<file path="src/rtl/fp32_pkg.sv">
// Shared FP32 field widths, FSM encodings, flag positions and integer saturation limits
// for the FP32 conversion blocks.
package fp32_pkg;
    localparam int EXP_W    = 8;
    localparam int MAN_W    = 23;
    localparam int EXP_BIAS = 127;

    typedef logic [1:0] state_t;
    localparam state_t ST_IDLE   = 2'd0;
    localparam state_t ST_SHIFT  = 2'd1;
    localparam state_t ST_NEGATE = 2'd2;
    localparam state_t ST_DONE   = 2'd3;

    localparam int FLG_INVALID = 1;
    localparam int FLG_INEXACT = 0;

    localparam logic [31:0] INT32_MAX  = 32'h7FFF_FFFF;
    localparam logic [31:0] INT32_MIN  = 32'h8000_0000;
    localparam logic [31:0] UINT32_MAX = 32'hFFFF_FFFF;
endpackage

</file>
<file path="src/rtl/fp32_unpack.sv">
// Splits an FP32 word into fields, class bits and unbiased exponent.
// Purely combinational: no latency and no flow control.
module fp32_unpack
    import fp32_pkg::*;
(
    input  logic [31:0]             data,
    output logic                    sign,
    output logic [EXP_W-1:0]        exp,
    output logic [MAN_W-1:0]        man,
    output logic                    is_nan,
    output logic                    is_inf,
    output logic                    is_zero_or_sub,
    output logic signed [EXP_W:0]   e
);
    assign sign           = data[31];
    assign exp            = data[30:23];
    assign man            = data[22:0];
    assign is_nan         = (exp == '1) && (man != '0);
    assign is_inf         = (exp == '1) && (man == '0);
    assign is_zero_or_sub = (exp == '0);
    // Nine-bit subtraction wraps correctly for the full 0..255 exponent range.
    assign e              = $signed({1'b0, exp} - 9'(EXP_BIAS));
endmodule

</file>
<file path="src/rtl/fp32_to_int32_seq.sv">
// FP32 -> int32/uint32 converter, truncating, with an iterative STEP-bit shifter.
// Latency ceil(n/STEP)+neg+1 cycles; one op in flight, in_ready only in IDLE, result held until out_ready.
module fp32_to_int32_seq
    import fp32_pkg::*;
#(
    parameter int STEP = 1
) (
    input  logic        clk,
    input  logic        rst_n,
    input  logic        in_valid,
    output logic        in_ready,
    input  logic [31:0] in_data,
    input  logic        in_signed,
    output logic        out_valid,
    input  logic        out_ready,
    output logic [31:0] out_data,
    output logic [1:0]  out_flags
);
    localparam logic [4:0] STEP_C = 5'(STEP);

    logic                  sign;
    logic [EXP_W-1:0]      exp;
    logic [MAN_W-1:0]      man;
    logic                  is_nan;
    logic                  is_inf;
    logic                  is_zero_or_sub;
    logic signed [EXP_W:0] e;

    fp32_unpack u_unpack (
        .data           (in_data),
        .sign           (sign),
        .exp            (exp),
        .man            (man),
        .is_nan         (is_nan),
        .is_inf         (is_inf),
        .is_zero_or_sub (is_zero_or_sub),
        .e              (e)
    );

    state_t      state;
    logic [31:0] sh;
    logic        sticky;
    logic [4:0]  cnt;
    logic        dir_left;
    logic        do_neg;

    assign in_ready  = (state == ST_IDLE);
    assign out_valid = (state == ST_DONE);

    // Results that never need the shifter.
    logic        spec_hit;
    logic [31:0] spec_data;
    logic [1:0]  spec_flags;

    always_comb begin
        spec_hit   = 1'b1;
        spec_data  = '0;
        spec_flags = '0;
        if (is_nan || is_inf) begin
            spec_flags[FLG_INVALID] = 1'b1;
            if (in_signed)
                spec_data = (is_inf && sign) ? INT32_MIN : INT32_MAX;
            else
                spec_data = (is_inf && sign) ? 32'd0 : UINT32_MAX;
        end else if (is_zero_or_sub || (exp < 8'(EXP_BIAS))) begin
            spec_flags[FLG_INEXACT] = |in_data[30:0];
        end else if (in_signed && (e >= 9'sd31)) begin
            spec_data = sign ? INT32_MIN : INT32_MAX;
            // -2^31 is the one exactly representable value at the boundary.
            spec_flags[FLG_INVALID] = !(sign && (e == 9'sd31) && (man == '0));
        end else if (!in_signed && sign) begin
            spec_flags[FLG_INVALID] = 1'b1;
        end else if (!in_signed && (e >= 9'sd32)) begin
            spec_data               = UINT32_MAX;
            spec_flags[FLG_INVALID] = 1'b1;
        end else begin
            spec_hit = 1'b0;
        end
    end

    logic signed [EXP_W:0] e_m23;
    logic [4:0]            n;

    assign e_m23 = e - 9'sd23;
    assign n     = e_m23[EXP_W] ? 5'(-e_m23) : 5'(e_m23);

    logic [4:0]  amt;
    logic [4:0]  cnt_nxt;
    logic [31:0] sh_nxt;
    logic        sticky_nxt;
    logic [1:0]  flags_nxt;

    always_comb begin
        amt        = (cnt < STEP_C) ? cnt : STEP_C;
        cnt_nxt    = cnt - amt;
        sh_nxt     = dir_left ? (sh << amt) : (sh >> amt);
        sticky_nxt = sticky | (!dir_left && ((sh & ~(32'hFFFF_FFFF << amt)) != '0));
        flags_nxt  = '0;
        flags_nxt[FLG_INEXACT] = sticky_nxt;
    end

    always_ff @(posedge clk) begin
        if (!rst_n) begin
            state     <= ST_IDLE;
            sh        <= '0;
            sticky    <= 1'b0;
            cnt       <= '0;
            dir_left  <= 1'b0;
            do_neg    <= 1'b0;
            out_data  <= '0;
            out_flags <= '0;
        end else begin
            case (state)
                ST_IDLE: begin
                    if (in_valid) begin
                        sh       <= {8'd0, 1'b1, man};
                        sticky   <= 1'b0;
                        cnt      <= n;
                        dir_left <= !e_m23[EXP_W];
                        do_neg   <= sign && in_signed;
                        if (spec_hit) begin
                            out_data  <= spec_data;
                            out_flags <= spec_flags;
                            state     <= ST_DONE;
                        end else if (n != '0) begin
                            state <= ST_SHIFT;
                        end else if (sign && in_signed) begin
                            state <= ST_NEGATE;
                        end else begin
                            out_data  <= {8'd0, 1'b1, man};
                            out_flags <= '0;
                            state     <= ST_DONE;
                        end
                    end
                end
                ST_SHIFT: begin
                    sh     <= sh_nxt;
                    sticky <= sticky_nxt;
                    cnt    <= cnt_nxt;
                    if (cnt_nxt == '0) begin
                        if (do_neg) begin
                            state <= ST_NEGATE;
                        end else begin
                            out_data  <= sh_nxt;
                            out_flags <= flags_nxt;
                            state     <= ST_DONE;
                        end
                    end
                end
                ST_NEGATE: begin
                    out_data  <= ~sh + 32'd1;
                    out_flags <= flags_nxt;
                    state     <= ST_DONE;
                end
                ST_DONE: begin
                    if (out_ready)
                        state <= ST_IDLE;
                end
                default: state <= ST_IDLE;
            endcase
        end
    end
endmodule

</file>
<file path="config.mk">
export PLATFORM = ihp-sg13g2
export DESIGN_NAME = fp32_to_int32_seq
export DESIGN_NICKNAME = d
export VERILOG_FILES = /design/src/rtl/fp32_pkg.sv /design/src/rtl/fp32_unpack.sv /design/src/rtl/fp32_to_int32_seq.sv
export SDC_FILE = /design/constraint.sdc
export NUM_CORES = 1
export LEC_CHECK = 0
export BUFFER_PORTS_ARGS = -buffer_cell sg13g2_buf_4
export CORE_ASPECT_RATIO = 1.5
export CORE_UTILIZATION = 58
export CTS_CLUSTER_DIAMETER = 40
export CTS_CLUSTER_SIZE = 8
export DETAILED_ROUTE_END_ITERATION = 7
export GPL_TIMING_DRIVEN = 0
export PLACE_DENSITY = 0.83
export SLEW_MARGIN = 5
export SYNTH_ARGS = -nofsm -noshare
export SYNTH_HDL_FRONTEND = slang
export SYNTH_HIERARCHICAL = 1
export SYNTH_SLANG_ARGS = --single-unit
</file>
<file path="constraint.sdc">
create_clock -name clk -period 6.6 [get_ports clk]
set_clock_uncertainty 0.1 [all_clocks]
set_input_delay 1.32 -clock clk [delete_from_list [all_inputs] [get_ports clk]]
set_output_delay 1.32 -clock clk [all_outputs]
set_load 0.1 [all_outputs]
</file>
==> metrics.txt <==
status complete, but fails checks; failing checks fanout limit; final setup TNS 0 ps; max-cap viol count 0; Nets 1049; H-Tree Depth 4; Setup Crit Path Kind input pin to register; PwrDens 189 nW/um^2; clock slew seen by the registers of the worst setup and hold paths 30 ps; Tcrit/Tclk final 52.0%; fin. max-slew vios 0; CTS tree built; Synth top cells by count a21oi_1 (112), buf_1 (83), o21ai_1 (80); data required time of the worst path 6650 ps; Tmin final 3430 ps; synthesized area 11100 um^2; Worst setup EP type register; routed wl Metal4 4.50 mm; #FFs+latches synth 76; worst-case reg-to-reg path depth 11; most numerous cell in the Yosys netlist a21oi_1; Sink Count 76; max-fanout violation count 1; YS warnings 4; area fraction of the dominant cell type after synthesis 33.6%; crit-path cells buf_4 -> and4_2 -> xor2_1 -> buf_2 -> buf_1 -> and3_1 -> a21oi_1 -> o21ai_1 -> nand3b_1 -> and2_1 -> buf_8 -> buf_1 -> buf_8 -> buf_1 -> o21ai_1 -> a21oi_1; 1st-iter DRT viols 772; first-pass GRT wire length 45.6 mm; total power 2.62 mW; Setup crit start kind input pin; final core occ 74.1%; Setup-failing EPs final 0; TritonCTS Buffers 17; Worst-Skew Late Latency 290 ps; Avg Synthesized Cell Area 14.1 um^2; Total GRT Usage 13.4%; GP Congestion 0.491; DPL Wire Length 23.9 mm; critical path's top delay family buffers and inverters; hold path cells 2; Via Count 6952; slew margin rel. 87.5%; # DRC 0; top_reg_cell synth dfrbpq_1; postcts setup bufs 0; die height 204 um; Area Overhead vs Synth 25.0%; peak supply drop 3.62 mV; Initial Util 59.3%; initial antenna violation count 0; router iterations before antenna repair 5; actual slew at the worst max-slew pin 314 ps; Cells after Synth 787; Pleak 397 nW; Hold-fix buffers, CTS 0; Final Hold Violating Endpoints 0; CP peak stage delay 230 ps; die width 148 um; average via count per standard cell 6.86; Yosys top cell by area dfrbpq_1; crit-path most repeated cell buf_1; top post-synthesis cells by area dfrbpq_1 (34%), a21oi_1 (9.2%), a221oi_1 (7.7%); CTS max path bufs 2; final wirelength 29.3 mm; Root Driver buf_8; count of different cell masters after synthesis 35; largest net degree at the start of global routing 17; DR WL/cell 28.9 um; WP buf/inv 7; total gr overflow 0; routed wl Metal3 10.1 mm; RSZ-0062 raised after global routing no; Post-CTS Resized 0; FMAX 291 MHz; vias in the first global route 6609; Tapcells 0; hold crit path type register to register; post-route antenna net violation count 0; Slowest-stage cell, CP and4_2; placed cells 993; CP Max Fanout 8; Worst Path Arrival 3490 ps; Non-Filler Instances 1014; core area 18700 um^2; Die ar. 30200 um^2; share of layout cells above drive strength 1 14.8%; Ports 73; Critical Path Stages 16; WL Metal2 14.6 mm; number of placement rows 44; Seq/Total Area, Yosys 33.6%; buffers added on ports 70; Ant. Diodes 0
## routing by layer
layer   global-route usage, %  up-vias  share of wire [%]
Metal4                   4.35       19                 15
Metal2                   35.7     3128                 50
Metal5                      0        -               0.25
Metal3                   16.1      548                 34
Metal1                      -     3257                  -
## report_power, final
part	switching (mW)	internal, mW
registers	0.0509	0.802
clock network	0.157	0.364
logic	0.808	0.433
## worst min-delay path: cells and delay by family, from the launching register on
kind | cells | cell delay (ps)
flops | 1 | 180
compound gates | 2 | 120
## state kept, by name, indices dropped and copies added (netlist names)
| register | flops |
|---|---|
| out_data | 32 |
| sh | 32 |
| cnt | 5 |
| out_flags | 2 |
| state | 2 |
| dir_left | 1 |
| do_neg | 1 |
| sticky | 1 |
## final timing paths
kind          startpoint      endpoint  slack, ps
min reg2reg  out_data[9]   out_data[9]        230
min          out_data[9]   out_data[9]        230
max          in_data[24]  out_flags[0]       3170
max reg2reg        sh[0]  out_data[31]       4480
## stage by stage
stage	worst slack [ps]	instance area (um^2)	hold WS, ps
after detailed placement	2940	13100	219
after global placement	3250	12600	198
final	3170	13800	234
after CTS	3240	13800	230
after floorplan	3620	11600	187
after global routing	2980	13800	252
## logic make-up (layout without fill, tap and decap cells)
group | after synthesis | count (layout) | synth area share, %
flip-flops | 76 | 76 | 33.6
buffers and inverters | 139 | 291 | 13.5
multiplexers | 2 | 2 | 0.328
XOR/XNOR | 35 | 35 | 4.59
other | 1 | 76 | 0.0655
AND/OR/NAND/NOR | 273 | 273 | 23.3
AO/OA/AOI/OAI | 261 | 261 | 24.5
## placed cells by master, fill, tap and decap left out, drive strengths merged
cell	n
buf	277
a21oi	114
o21ai	80
dfrbpq	76
tiehi	76
nor2	64
a221oi	59
nor3	49
nor2b	45
nor4	33
xnor2	25
nand2	21
inv	14
and2	12
nand4	12
nand3	11
xor2	10
nand2b	9
a22oi	6
and4	5
and3	4
or2	4
or3	2
a21o	2
mux2	2
nand3b	1
or4	1
## layout make-up
| cell class | count | area (um^2) |
|---|---|---|
| multi-input combinational | 571 | 5850 |
| fill | 896 | 4830 |
| sequential | 76 | 3720 |
| timing repair buffer | 131 | 1460 |
| buffer | 129 | 1440 |
| clock buffer | 17 | 749 |
| tie | 76 | 552 |
| inverter | 10 | 54.4 |
| clock inverter | 4 | 21.8 |
(Power assumes the default switching activity.)
